==> src/rtl/keypad_scan_if.sv <==
// keypad_scan_if: turn-count handshake between the keypad scanner
// and the downstream relay/turn stage.
interface keypad_scan_if;
  logic [3:0] numgiro_out;
  logic       numgiro_valid_out;
  logic       ack_in;

  modport master (
    output numgiro_out,
    output numgiro_valid_out,
    input  ack_in
  );

  modport slave (
    input  numgiro_out,
    input  numgiro_valid_out,
    output ack_in
  );
endinterface

==> src/rtl/keypad_scan.sv <==
// keypad_scan: 3x3 matrix keypad scanner with row synchroniser,
// debounce, valid/ack handshake and release wait.
module keypad_scan #(
  parameter int SCAN_DIV       = 50000,
  parameter int DEBOUNCE_SCANS = 4
) (
  input  logic       clock_in,
  input  logic       reset_in,
  input  logic [2:0] linha_in,
  output logic [2:0] coluna_out,
  input  logic       enable_in,
  keypad_scan_if.master hs
);

  localparam int PW = (SCAN_DIV > 1) ? $clog2(SCAN_DIV) : 1;
  localparam int CW = $clog2(DEBOUNCE_SCANS + 1);
  localparam logic [PW-1:0] P_LAST = PW'(SCAN_DIV - 1);
  localparam logic [CW-1:0] D_LAST = CW'(DEBOUNCE_SCANS);

  typedef enum logic [1:0] {
    SCAN,
    DEBOUNCE,
    HOLD,
    RELEASE
  } state_t;

  state_t        state_q, state_d;
  logic [1:0]    col_q, col_d;
  logic [1:0]    cand_q, cand_d;
  logic [CW-1:0] deb_q, deb_d;
  logic [CW-1:0] rel_q, rel_d;
  logic [PW-1:0] presc_q;
  logic [2:0]    rows_m, rows_s;
  logic [3:0]    num_q, num_d;
  logic          valid_q, valid_d;
  logic [2:0]    col_out_q, col_out_d;

  logic          tick;
  logic          single;
  logic          none;
  logic [1:0]    row;
  logic [3:0]    code;
  logic [CW-1:0] deb_inc;
  logic [CW-1:0] rel_inc;

  assign tick    = (presc_q == P_LAST);
  assign deb_inc = deb_q + CW'(1);
  assign rel_inc = rel_q + CW'(1);
  assign code    = 4'(row) * 4'd3 + 4'(col_q) + 4'd1;

  // two or more low rows is ghosting and counts as no key
  always_comb begin
    single = 1'b0;
    none   = (rows_s == 3'b111);
    row    = 2'd0;
    unique case (1'b1)
      (rows_s == 3'b110): begin single = 1'b1; row = 2'd0; end
      (rows_s == 3'b101): begin single = 1'b1; row = 2'd1; end
      (rows_s == 3'b011): begin single = 1'b1; row = 2'd2; end
      default: ;
    endcase
  end

  always_ff @(posedge clock_in or negedge reset_in) begin
    if (!reset_in) begin
      state_q   <= SCAN;
      col_q     <= 2'd0;
      cand_q    <= 2'd0;
      deb_q     <= '0;
      rel_q     <= '0;
      presc_q   <= '0;
      rows_m    <= 3'b111;
      rows_s    <= 3'b111;
      num_q     <= 4'd0;
      valid_q   <= 1'b0;
      col_out_q <= 3'b110;
    end else begin
      state_q   <= state_d;
      col_q     <= col_d;
      cand_q    <= cand_d;
      deb_q     <= deb_d;
      rel_q     <= rel_d;
      presc_q   <= tick ? '0 : presc_q + PW'(1);
      rows_m    <= linha_in;
      rows_s    <= rows_m;
      num_q     <= num_d;
      valid_q   <= valid_d;
      col_out_q <= col_out_d;
    end
  end

  always_comb begin
    state_d = state_q;
    col_d   = col_q;
    cand_d  = cand_q;
    deb_d   = deb_q;
    rel_d   = rel_q;
    num_d   = num_q;
    unique case (state_q)
      SCAN: begin
        if (tick) begin
          if (enable_in && single) begin
            cand_d = row;
            if (DEBOUNCE_SCANS == 1) begin
              num_d   = code;
              state_d = HOLD;
            end else begin
              deb_d   = CW'(1);
              state_d = DEBOUNCE;
            end
          end else begin
            col_d = (col_q == 2'd2) ? 2'd0 : col_q + 2'd1;
          end
        end
      end
      DEBOUNCE: begin
        if (!enable_in) begin
          deb_d   = '0;
          state_d = SCAN;
        end else if (tick) begin
          if (single && row == cand_q) begin
            if (deb_inc == D_LAST) begin
              num_d   = code;
              deb_d   = '0;
              state_d = HOLD;
            end else begin
              deb_d = deb_inc;
            end
          end else begin
            deb_d   = '0;
            state_d = SCAN;
          end
        end
      end
      HOLD: begin
        if (hs.ack_in) begin
          rel_d   = '0;
          state_d = RELEASE;
        end
      end
      RELEASE: begin
        if (tick) begin
          if (none) begin
            if (rel_inc == D_LAST) begin
              rel_d   = '0;
              col_d   = 2'd0;
              state_d = SCAN;
            end else begin
              rel_d = rel_inc;
            end
          end else begin
            rel_d = '0;
          end
        end
      end
      default: state_d = SCAN;
    endcase
  end

  // outputs are registered from the next-state values
  always_comb begin
    valid_d   = (state_d == HOLD);
    col_out_d = ~(3'b001 << col_d);
    if (state_d == RELEASE) col_out_d = 3'b000;
  end

  assign coluna_out           = col_out_q;
  assign hs.numgiro_out       = num_q;
  assign hs.numgiro_valid_out = valid_q;

endmodule

==> src/flat_wrapper.sv <==
// flat-port wrapper written by rule: the top's interface ports become plain ports
module keypad_scan_flat 
#(
  parameter int SCAN_DIV       = 50000,
  parameter int DEBOUNCE_SCANS = 4
)
  (clock_in, reset_in, linha_in, coluna_out, enable_in, hs_numgiro_out, hs_numgiro_valid_out, hs_ack_in);
  keypad_scan_if hs_i ();
  input  logic clock_in;
  input  logic reset_in;
  input  logic [2:0] linha_in;
  output logic [2:0] coluna_out;
  input  logic enable_in;
  output wire logic [$bits(hs_i.numgiro_out)-1:0] hs_numgiro_out;
  output wire logic [$bits(hs_i.numgiro_valid_out)-1:0] hs_numgiro_valid_out;
  input wire logic [$bits(hs_i.ack_in)-1:0] hs_ack_in;
  assign hs_numgiro_out = hs_i.numgiro_out;
  assign hs_numgiro_valid_out = hs_i.numgiro_valid_out;
  assign hs_i.ack_in = hs_ack_in;
  keypad_scan #(.SCAN_DIV(SCAN_DIV), .DEBOUNCE_SCANS(DEBOUNCE_SCANS)) u_core (.clock_in(clock_in), .reset_in(reset_in), .linha_in(linha_in), .coluna_out(coluna_out), .enable_in(enable_in), .hs(hs_i));
endmodule
==> config.mk <==
export PLATFORM = asap7
export DESIGN_NAME = keypad_scan_flat
export DESIGN_NICKNAME = d
export VERILOG_FILES = /design/src/rtl/keypad_scan_if.sv /design/src/rtl/keypad_scan.sv /design/src/flat_wrapper.sv
export SDC_FILE = /design/constraint.sdc
export NUM_CORES = 1
export LEC_CHECK = 0
export ABC_AREA = 1
export BUFFER_PORTS_ARGS = -buffer_cell BUFx2_ASAP7_75t_R
export CAP_MARGIN = 20
export CELL_PAD_IN_SITES_DETAIL_PLACEMENT = 0
export CELL_PAD_IN_SITES_GLOBAL_PLACEMENT = 1
export CORE_AREA = 1 1 10.8 11
export CORNER = TC
export DETAILED_ROUTE_END_ITERATION = 7
export DIE_AREA = 0 0 11.8 12
export PLACE_DENSITY_LB_ADDON = 0.1
export SLEW_MARGIN = 0
export SYNTH_ARGS = -nofsm -noshare
export SYNTH_HDL_FRONTEND = slang
export SYNTH_SLANG_ARGS = --single-unit
==> constraint.sdc <==
# times in ps, capacitances in fF
create_clock -name clock_in -period 540 [get_ports clock_in]
set_clock_uncertainty 20 [all_clocks]
set_input_delay 162 -clock clock_in [delete_from_list [all_inputs] [get_ports clock_in]]
set_output_delay 162 -clock clock_in [all_outputs]
set_load 5 [all_outputs]
==> run metrics, run 1 <==
average routed wire per standard cell 1.54 um; number of max-cap violations 0; CTS hold repair buffers 0; async set-reset flop share out of synthesis 1.00; TritonRoute pass-1 iters 3; overall global routing resource usage 0.0574; share of the core filled with cells 0.458; io pins 15; Max H-tree Level 2; antenna violation net count after detailed routing 0; crit path launch type flip-flop; count of final max-slew check failures 0; Relative slew margins 0.386; DRC 0; fraction of final layout cells with drive strength greater than 1 0.242; pre-CTS setup slack 149 ps; slowest stage cell on the critical path DFFASRHQNx1; average footprint of a synthesized cell 0.141 um^2; number of distinct library cell variants in the gate-level netlist after synthesis 30; global-route wire length before repair 1.05 mm; post-place instance area 42.7 um^2; period utilisation layout 0.650; Clock Pin Slew Worst Setup and Hold Paths 40 ps; post-DR vias/cell 5.66; final setup vio count 0; effective utilization at floorplan 0.398; CTS Root Buffer Type BUFx2; number of buffers on the longest clock path 2; filler cell count in the final layout 554; Setup crit start u_core.hs.numgiro_out[3]$_DFFE_PN0P_; maximum cell stage delay along the critical path 72 ps; number of instances resized during post-cts repair 0; post-synthesis to final-layout area growth 15.0%; final cell area excluding filler cells 43.5 um^2; # nets final 336; CTS Buf Count 5; GR Overflow Total 0; largest delay contributor family on the critical path flip-flops; Netlist Area Pre-Place 37.8 um^2; Seq/Total Area, Yosys 0.421; clock sinks 42; area of the core 95.0 um^2; Power Dens Cells 2930 mW/mm^2; Crit path arrival time 169 ps; actual transition at the worst max-transition pin 196 ps; total chip power 0.127 mW; floorplan row count 36; floorplan die width 11.8 um; post-route insts no fill 402; maximum number of pins on one net before global-route repair 43; Seq cells post-synth 42; Total Negative Setup Slacks 0 ps; kind of critical path flip-flop to output port; via count 2,276; first-iteration detailed-routing DRC count 20; run status complete, no violations; RSZ-0062 raised after global routing no; time the worst path needs with I/O delays and setup 351 ps; final HPWL from detailed placement 490 um; Synthesis Warnings 1; crit-path cells INVx1 > BUFx2; startpoint of the worst hold path u_core.rows_m[1]$_DFF_PN1_; dpl cells 394; Max VDD drop 0.000929 V; number of buffers inserted by port buffering 14; routability congestion estimate from global placement 0.527; Mapped Cells 268; most common library cell in the layout ignoring fill and taps INVx1; endpoints failing hold 0; area of the die 142 um^2; dominant register cell in the synthesized netlist DFFASRHQNx1; leakage power summed over all cells 33.3 nW; sum of routed wire length over all layers 618 um; crit path max fanout 2; vertical die dimension 12 um; buffer count from post-CTS setup fixing 0; Final Worst Setup Slack 189 ps; footprint of the multi-input gates 19.2 um^2; smallest hold slack 25.2 ps; via count of the first global-routing pass 2,192; Seq. cell area 15.9 um^2; buffers and inverters on the worst path 2; type of the tightest min-delay check flip-flop to flip-flop; insertion delay to the later sink of the worst-skew pair 56 ps; commonest cells after routing, fill and taps aside INVx1 (44), DFFASRHQNx1 (42), TIEHIx1 (42), NOR2x1 (27), BUFx2 (20); Reg2Reg Launch Point u_core.rows_s[1]$_DFF_PN1_; data required time at the worst endpoint 358 ps; maximum frequency from static timing analysis 2850 MHz; TritonCTS clock tree done; crit path capture type output port; number of diodes added for antenna fixing 0
## logic make-up after synthesis
logic type / after synthesis / share of synthesized area
buffers and inverters: 55 / 0.0702
AOI/OAI and AO/OA: 50 / 0.148
other: 1 / 0.00116
DFF: 42 / 0.421
and+or+nand+nor: 107 / 0.304
xor gates and xnor gates: 13 / 0.0555
## state kept, by name (all words and copies together) (netlist names)
name	flops
u_core.cand_q	2
u_core.col_q	2
u_core.coluna_out	3
u_core.deb_q	3
u_core.hs.numgiro_out	4
u_core.hs.numgiro_valid_out	1
u_core.presc_q	16
u_core.rel_q	3
u_core.rows_m	3
u_core.rows_s	3
u_core.state_q	2
## path summary, 6_finish.rpt
kind	end	slack (ps)	cells past startpoint
min in group asynchronous	u_core.rel_q[0]$_DFFE_PN0P_	123	1
min reg2reg	u_core.rows_s[1]$_DFF_PN1_	25	1
min	u_core.rows_s[1]$_DFF_PN1_	25	1
max	hs_numgiro_out[3]	189	2
max reg2reg	u_core.deb_q[0]$_DFFE_PN0P_	210	9
max in group asynchronous	u_core.coluna_out[1]$_DFF_PN1_	296	1
## synth_stat cells, types with 3 or more instances
master | number | share of area
AND3x1 | 14 | 0.032
OR3x1 | 4 | 0.0093
INVx2 | 6 | 0.0093
AO21x1 | 10 | 0.023
NOR2x1 | 27 | 0.062
XOR2x2 | 11 | 0.047
NAND2x1 | 19 | 0.044
AO21x2 | 3 | 0.0081
NAND3x1 | 6 | 0.025
AND2x2 | 10 | 0.023
NAND2x2 | 7 | 0.027
AOI21x1 | 17 | 0.052
INVx3 | 3 | 0.0058
OAI21x1 | 16 | 0.049
INVx1 | 44 | 0.051
DFFASRHQNx1 | 42 | 0.42
NOR2x2 | 10 | 0.039
NOR3x1 | 3 | 0.013
## metal layers
metal / GRT usage / up-vias / wire length, um
M1: - / 913 / -
M2: 0.133 / 1289 / 258
M3: 0.116 / 63 / 319
M4: 0.0152 / 11 / 27
M5: 0.0157 / 0 / 12
M6: 0 / 0 / 0
M7: 0 / - / 0
## final cells by class
class / count / share of cell area
Clock buffer: 8 / 0.0188
Timing Repair Buffer: 14 / 0.0235
Tap cell: 72 / 0.0483
Sequential cell: 42 / 0.366
Multi-Input combinational cell: 170 / 0.442
Tie cell: 42 / 0.0423
Inverter: 54 / 0.0594
## power by group
group	total (mW)	internal, mW	switching [mW]	leakage [nW]
combinational	0.00972	0.00229	0.00741	25.3
sequential	0.0633	0.0626	0.000716	7.09
clock	0.0542	0.0252	0.0291	0.955
No activity file was read; power rests on OpenSTA's default activity.
==> inputs of run 2 (changes only) <==
- ABC_AREA: 1 -> 0
- CORE_AREA: 1 1 10.8 11 -> 1 1 10 10.2
- DIE_AREA: 0 0 11.8 12 -> 0 0 11 11.2
- clock period: 540 -> 300 ps (I/O delays scaled with it)
==> run 2 against run 1 <==
The run now ends with negative setup slack unresolved. Sequential cell count is the same. First-iteration DRC count grew to 3.0 times the previous value. Worst hold slack got worse by 17 ps. Combinational power grew to 4.0 times the previous value. Global-route usage grew 0.40 points. Core utilization grew 7.7 points. Die area fell by 13%. Sequential power up 100%. Via count is 0.48% lower.
==> run metrics, run 2 <==
run status finished with violations (was complete, no violations); violated checks negative setup slack; floorplan row count 33 (was 36); global-route wire length before repair 974 um (was 1.05 mm); sequential group share of total power 0.504 (was 0.498); footprint of the multi-input gates 14.4 um^2 (was 19.2 um^2); final setup vio count 18 (was 0); number of buffers on the longest clock path 2 (unchanged); antenna violation net count after detailed routing 0 (unchanged); average routed wire per standard cell 1.43 um (was 1.54 um); data required time at the worst endpoint 318 ps (was 358 ps); kind of critical path flip-flop to flip-flop (was flip-flop to output port); TritonRoute pass-1 iters 3 (unchanged); io pins 15 (unchanged); Max H-tree Level 2 (unchanged); area of the core 79.9 um^2 (was 95.0 um^2); vertical die dimension 11.2 um (was 12 um); Max VDD drop 0.00232 V (was 0.000929 V); type of the tightest min-delay check input port to flip-flop (was flip-flop to flip-flop); Mapped Cells 225 (was 268); pre-CTS setup slack -43.8 ps (was 149 ps); period utilisation layout 1.15; number of distinct library cell variants in the gate-level netlist after synthesis 24 (was 30); Synthesis Warnings 1 (unchanged); switching power total 0.0850 mW (was 0.0372 mW); crit path capture type flip-flop (was output port); portion of total power attributed to combinational logic 0.156 (was 0.076); fraction of final layout cells with drive strength greater than 1 0.392 (was 0.242); via count 2,265 (was 2,276); leakage power summed over all cells 37.4 nW (was 33.3 nW); post-synthesis to final-layout area growth 31.7% (was 15.0%); number of buffers inserted by port buffering 14 (unchanged); number of max-cap violations 0 (unchanged); post-DR vias/cell 5.66 (about the same); Power Dens Cells 5900 mW/mm^2 (was 2930 mW/mm^2); Seq. cell area 15.9 um^2 (unchanged); Netlist Area Pre-Place 32.4 um^2 (was 37.8 um^2); Crit path arrival time 364 ps (was 169 ps); part of the total power dissipated in the clock network 0.340 (was 0.426); final HPWL from detailed placement 442 um (was 490 um); most common library cell in the layout ignoring fill and taps BUFx3 (was INVx1); count of final max-slew check failures 0 (unchanged); clock sinks 42 (unchanged); floorplan die width 11 um (was 11.8 um); first-iteration detailed-routing DRC count 60 (was 20); filler cell count in the final layout 462 (was 554); endpoints failing hold 0 (unchanged); Final Worst Setup Slack -45.8 ps (was 189 ps); CTS Root Buffer Type BUFx2 (unchanged); internal power component 0.167 mW (was 0.0901 mW); Relative slew margins 0.632 (was 0.386); total chip power 0.252 mW (was 0.127 mW); time the worst path needs with I/O delays and setup 346 ps; Clock Pin Slew Worst Setup and Hold Paths 41 ps (was 40 ps); switching part of the total 0.337 (was 0.292); most common cell in the synthesized netlist DFFASRHQNx1 (was INVx1); via count of the first global-routing pass 2,153 (was 2,192); Post-synth top cells DFFASRHQNx1 (42), INVx1 (41), OA21x2 (16) (was INVx1 (44), DFFASRHQNx1 (42), NOR2x1 (27)); most area-consuming cells after synthesis DFFASRHQNx1 (49%), INVx1 (5.5%), OA21x2 (5.0%) (was DFFASRHQNx1 (42%), NOR2x1 (6.2%), AOI21x1 (5.2%)); maximum frequency from static timing analysis 2890 MHz; routability congestion estimate from global placement 0.515 (was 0.527); actual transition at the worst max-transition pin 118 ps (was 196 ps); cell taking the most area after synthesis DFFASRHQNx1 (unchanged); crit path max fanout 5 (was 2); insertion delay to the later sink of the worst-skew pair 55 ps (was 56 ps); Seq cells post-synth 42 (unchanged); largest register by flop count u_core.presc_q (unchanged); TritonCTS clock tree done (unchanged); dominant register cell in the synthesized netlist DFFASRHQNx1 (unchanged); RSZ-0062 raised after global routing yes (was no); commonest cells after routing, fill and taps aside BUFx3 (54), DFFASRHQNx1 (42), TIEHIx1 (42), INVx1 (41), BUFx2 (19) (was INVx1 (44), DFFASRHQNx1 (42), TIEHIx1 (42), NOR2x1 (27), BUFx2 (20)); crit path launch type flip-flop (unchanged); flip-flop count of the largest register, all copies and words added 16 (unchanged); average footprint of a synthesized cell 0.144 um^2 (was 0.141 um^2); CTS Buf Count 5 (unchanged); Seq/Total Area, Yosys 0.491 (was 0.421); GR Overflow Total 0 (unchanged); sum of routed wire length over all layers 570 um (was 618 um); number of diodes added for antenna fixing 0 (unchanged); # nets final 340 (was 336); area of the die 123 um^2 (was 142 um^2); async set-reset flop share out of synthesis 1.00 (unchanged); maximum number of pins on one net before global-route repair 25 (was 43); share of Yosys cell area claimed by the top area cell type 0.491 (was 0.421); overall global routing resource usage 0.0614 (was 0.0574); effective utilization at floorplan 0.406 (was 0.398); DRC 0 (unchanged)
run 2: cell types whose count changed after synthesis, moves of 8 or more:
cell	delta
NOR2x1	-18
OA21x2	+14
NOR2x2	-10
XNOR2x2	+8
OAI21x1	-9
BUFx2	+10
NAND2x1	-8
OR4x1	+10
AOI21x1	-13
run 2: worst paths after layout:
kind,slack (ps),end,cells past startpoint,from
min in group asynchronous,25,u_core.presc_q[10]$_DFF_PN0_,1,reset_in
max reg2reg,-46,u_core.presc_q[14]$_DFF_PN0_,6,u_core.presc_q[1]$_DFF_PN0_
max in group asynchronous,151,u_core.deb_q[1]$_DFFE_PN0P_,2,reset_in
min,8,u_core.rows_m[2]$_DFF_PN1_,1,linha_in[2]
min reg2reg,24,u_core.rows_s[2]$_DFF_PN1_,1,u_core.rows_m[2]$_DFF_PN1_
max,-46,u_core.presc_q[14]$_DFF_PN0_,6,u_core.presc_q[1]$_DFF_PN0_
run 2: worst max-delay path, cell delays in order, from the launching register on:
cell and delay (ps):
DFFASRHQNx1 68, OR4x1 53, OR5x1 50, OR5x1 45, OR3x1 40, XNOR2x2 33
AND2x2 19
run 2: cell type report:
type	instances	share of cell area
clock inverter	2	0.00341
clock buffer	6	0.0126
tie	42	0.0430
multi-input combinational	130	0.337
sequential	42	0.373
inverter	41	0.0420
timing repair buffer	71	0.145
tap	66	0.0450
run 2: power by group through the flow:
| stage | clock (mW) | combinational [mW] | sequential, mW |
|---|---|---|---|
| 2_1_floorplan | 0 | 0.0273 | 0.129 |
| 3_3_place_gp | 0 | 0.0384 | 0.131 |
| 3_5_place_dp | 0 | 0.0388 | 0.131 |
| 4_1_cts | 0.0885 | 0.0389 | 0.127 |
| 5_1_grt | 0.0937 | 0.0414 | 0.128 |
| 6_report | 0.0858 | 0.0392 | 0.127 |
run 2: cell families after synthesis:
group | after synthesis | synth area share
buf+inv | 52 | 0.0800
simple gates | 72 | 0.213
flops | 42 | 0.491
other cells | 1 | 0.00135
compound gates | 45 | 0.150
xor+xnor | 13 | 0.0643
run 2: metrics by stage:
stage	utilization	cells	TNS, ps	hold WS (ps)	cell area, um^2
3_3_place_gp	0.512	385	-296	26.7	40.9
4_1_cts	0.527	398	-365	6.03	42.1
6_report	0.535	400	-370	8.17	42.7
3_5_place_dp	0.512	385	-322	27.3	40.9
5_1_grt	0.535	400	-540	3.98	42.7
2_1_floorplan	-	266	-474	26.6	34.5
run 2: what timing repair did:
item	CTS	global route
resized for setup	3	7
endpoints found under the setup margin	18	21
hold buffers	0	0
pin swaps	17	9
setup buffers	7	3
run 2: routing by layer:
layer	track usage	vias up	routed length, um
M1	-	925	-
M7	0	-	0
M4	0.0156	9	30
M6	0	0	0
M3	0.123	53	280
M5	0.0182	0	10
M2	0.143	1278	250
==> inputs of run 3 (changes only) <==
--- a/constraint.sdc
+++ b/constraint.sdc
@@ -5,2 +5,2 @@
 set_output_delay 90 -clock clock_in [all_outputs]
-set_load 5 [all_outputs]
+set_load 10 [all_outputs]
==> run 3 against run 2 <==
The run still ends with negative setup slack unresolved. Worst hold slack about the same. Highest routed layer unchanged. Via count about the same. Sequential cell count unchanged. Setup slack about the same. Critical path depth unchanged. Largest cell class unchanged. Core utilization increased by 0.16 points. Routed wire length increased by 0.18%.
==> run metrics, run 3 (same netlist as run 2, synthesis figures left out) <==
startpoint of the worst hold path linha_in[2] (unchanged); RSZ-0062 raised after global routing yes (unchanged); global-route wire length before repair 974 um (unchanged); switching part of the total 0.346 (was 0.337); run status finished with violations (unchanged); CTS Buf Count 5 (unchanged); Crit path arrival time 364 ps (about the same); pre-CTS setup slack -43.8 ps (unchanged); flip-flop count of the largest register, all copies and words added 16 (unchanged); largest register by flop count u_core.presc_q (unchanged); floorplan row count 33 (unchanged); Clock Pin Slew Worst Setup and Hold Paths 41 ps (about the same); R2R Path End u_core.presc_q[14]$_DFF_PN0_ (unchanged); worst-case hold path end point u_core.rows_m[2]$_DFF_PN1_ (unchanged); first-iteration detailed-routing DRC count 57 (was 60); crit path capture type flip-flop (unchanged); maximum number of pins on one net before global-route repair 25 (unchanged); Max VDD drop 0.00233 V (was 0.00232 V); time the worst path needs with I/O delays and setup 346 ps (about the same); dpl cells 385 (unchanged); kind of critical path flip-flop to flip-flop (unchanged); Power Dens Cells 5980 mW/mm^2 (was 5900 mW/mm^2); post-synthesis to final-layout area growth 32.1% (was 31.7%); effective utilization at floorplan 0.406 (unchanged); area of the core 79.9 um^2 (unchanged); io pins 15 (unchanged); number of diodes added for antenna fixing 0 (unchanged); vertical die dimension 11.2 um (unchanged); Reg2Reg Launch Point u_core.presc_q[1]$_DFF_PN0_ (unchanged); most common library cell in the layout ignoring fill and taps BUFx3 (unchanged); routability congestion estimate from global placement 0.515 (unchanged); WL M3 280 um (unchanged); type of the tightest min-delay check input port to flip-flop (unchanged); Relative slew margins 0.632 (unchanged); part of the total power dissipated in the clock network 0.335 (was 0.340); floorplan die width 11 um (unchanged); Final Worst Setup Slack -45.8 ps (about the same); overall global routing resource usage 0.0614 (unchanged); post-route insts no fill 401 (was 400); CTS Root Buffer Type BUFx2 (unchanged); insertion delay to the later sink of the worst-skew pair 55 ps (about the same); TritonRoute pass-1 iters 3 (unchanged); antenna violation net count after detailed routing 0 (unchanged); TritonCTS clock tree done (unchanged); Register-to-Register Path Depth 6 (unchanged); M4 wirelength from detailed routing 29 um (was 30 um); switching power total 0.0888 mW (was 0.0850 mW); Total Negative Setup Slacks -365 ps (was -370 ps); R2R Setup Slk -46 ps (about the same); number of max-cap violations 0 (unchanged); Max H-tree Level 2 (unchanged); GR Overflow Total 0 (unchanged); crit path launch type flip-flop (unchanged); period utilisation layout 1.15 (about the same); data required time at the worst endpoint 318 ps (about the same); leakage power summed over all cells 37.6 nW (was 37.4 nW); M2 Wirelength 251 um (was 250 um); maximum frequency from static timing analysis 2890 MHz (unchanged); sequential group share of total power 0.495 (was 0.504); total chip power 0.256 mW (was 0.252 mW); number of buffers inserted by port buffering 14 (unchanged); crit path max fanout 5 (unchanged); number of buffers on the longest clock path 2 (unchanged); sum of routed wire length over all layers 571 um (was 570 um); final setup vio count 18 (unchanged); via count 2,267 (was 2,265); actual transition at the worst max-transition pin 118 ps (about the same); fraction of final layout cells with drive strength greater than 1 0.394 (was 0.392); commonest cells after routing, fill and taps aside BUFx3 (58), DFFASRHQNx1 (42), TIEHIx1 (42), INVx1 (41) (was BUFx3 (54), DFFASRHQNx1 (42), TIEHIx1 (42), INVx1 (41), BUFx2 (19)); # nets final 341 (was 340); post-DR vias/cell 5.65 (was 5.66); internal power component 0.168 mW (was 0.167 mW); CTS hold repair buffers 0 (unchanged); final HPWL from detailed placement 442 um (unchanged); via count of the first global-routing pass 2,153 (unchanged); Min-Delay Path Depth 1 (unchanged); clock sinks 42 (unchanged); smallest hold slack 8.18 ps (was 8.17 ps); count of final max-slew check failures 0 (unchanged); violated checks negative setup slack (unchanged); portion of total power attributed to combinational logic 0.170 (was 0.156); average routed wire per standard cell 1.42 um (was 1.43 um); area of the die 123 um^2 (unchanged); DRC 0 (unchanged); endpoints failing hold 0 (unchanged)
[run 3: worst max path at each step]
| stage | startpoint | end | slack, ps | cells after the start |
|---|---|---|---|---|
| floorplan | u_core.presc_q[0]$_DFF_PN0_ | u_core.presc_q[14]$_DFF_PN0_ | -73 | 6 |
| global placement | u_core.presc_q[3]$_DFF_PN0_ | u_core.presc_q[14]$_DFF_PN0_ | -39 | 6 |
| detailed placement | u_core.presc_q[3]$_DFF_PN0_ | u_core.presc_q[14]$_DFF_PN0_ | -44 | 6 |
| CTS | u_core.presc_q[1]$_DFF_PN0_ | u_core.presc_q[14]$_DFF_PN0_ | -46 | 6 |
| global route | u_core.presc_q[3]$_DFF_PN0_ | u_core.presc_q[14]$_DFF_PN0_ | -55 | 6 |
| finish | u_core.presc_q[1]$_DFF_PN0_ | u_core.presc_q[14]$_DFF_PN0_ | -46 | 6 |
[run 3: stage by stage]
step           instance area [um^2]   util
2_1_floorplan                  34.5      -
3_3_place_gp                   40.9  0.512
3_5_place_dp                   40.9  0.512
4_1_cts                        42.1  0.527
5_1_grt                        42.9  0.537
6_report                       42.9  0.537
[run 3: area by class of cell]
cell class	instances	area, um^2
tap	66	1.92
fill	462	37.0
sequential	42	15.9
clock inverter	2	0.146
inverter	41	1.79
clock buffer	6	0.539
tie	42	1.84
multi-input combinational	130	14.4
timing repair buffer	72	6.31
[run 3: power by group through the flow]
| stage | combinational, mW | sequential [mW] | clock [mW] |
|---|---|---|---|
| 2_1_floorplan | 0.0311 | 0.129 | 0 |
| 3_3_place_gp | 0.0422 | 0.131 | 0 |
| 3_5_place_dp | 0.0426 | 0.131 | 0 |
| 6_report | 0.0437 | 0.127 | 0.0858 |
| 4_1_cts | 0.0427 | 0.127 | 0.0885 |
| 5_1_grt | 0.0459 | 0.127 | 0.0937 |
[run 3: repair_timing]
action / 4_1_cts / 5_1_grt
pin swaps: 17 / 9
endpoints found under the setup margin: 18 / 22
gates resized for setup: 3 / 10
cloned: 0 / 0
setup buffers: 7 / 4
hold endpoints to repair: 0 / 0
[run 3: metal layers]
| layer | share of wire | up-vias | GRT usage |
|---|---|---|---|
| M5 | 0.016 | 0 | 0.0182 |
| M6 | 0 | 0 | 0 |
| M3 | 0.49 | 53 | 0.123 |
| M7 | 0 | - | 0 |
| M2 | 0.44 | 1278 | 0.143 |
| M4 | 0.051 | 9 | 0.0156 |
| M1 | - | 927 | - |
[run 3: worst max-delay path: stages, from the launching register on]
cell,delay (ps)
DFFASRHQNx1,68
OR4x1,53
OR5x1,50
OR5x1,45
OR3x1,40
XNOR2x2,33
AND2x2,19
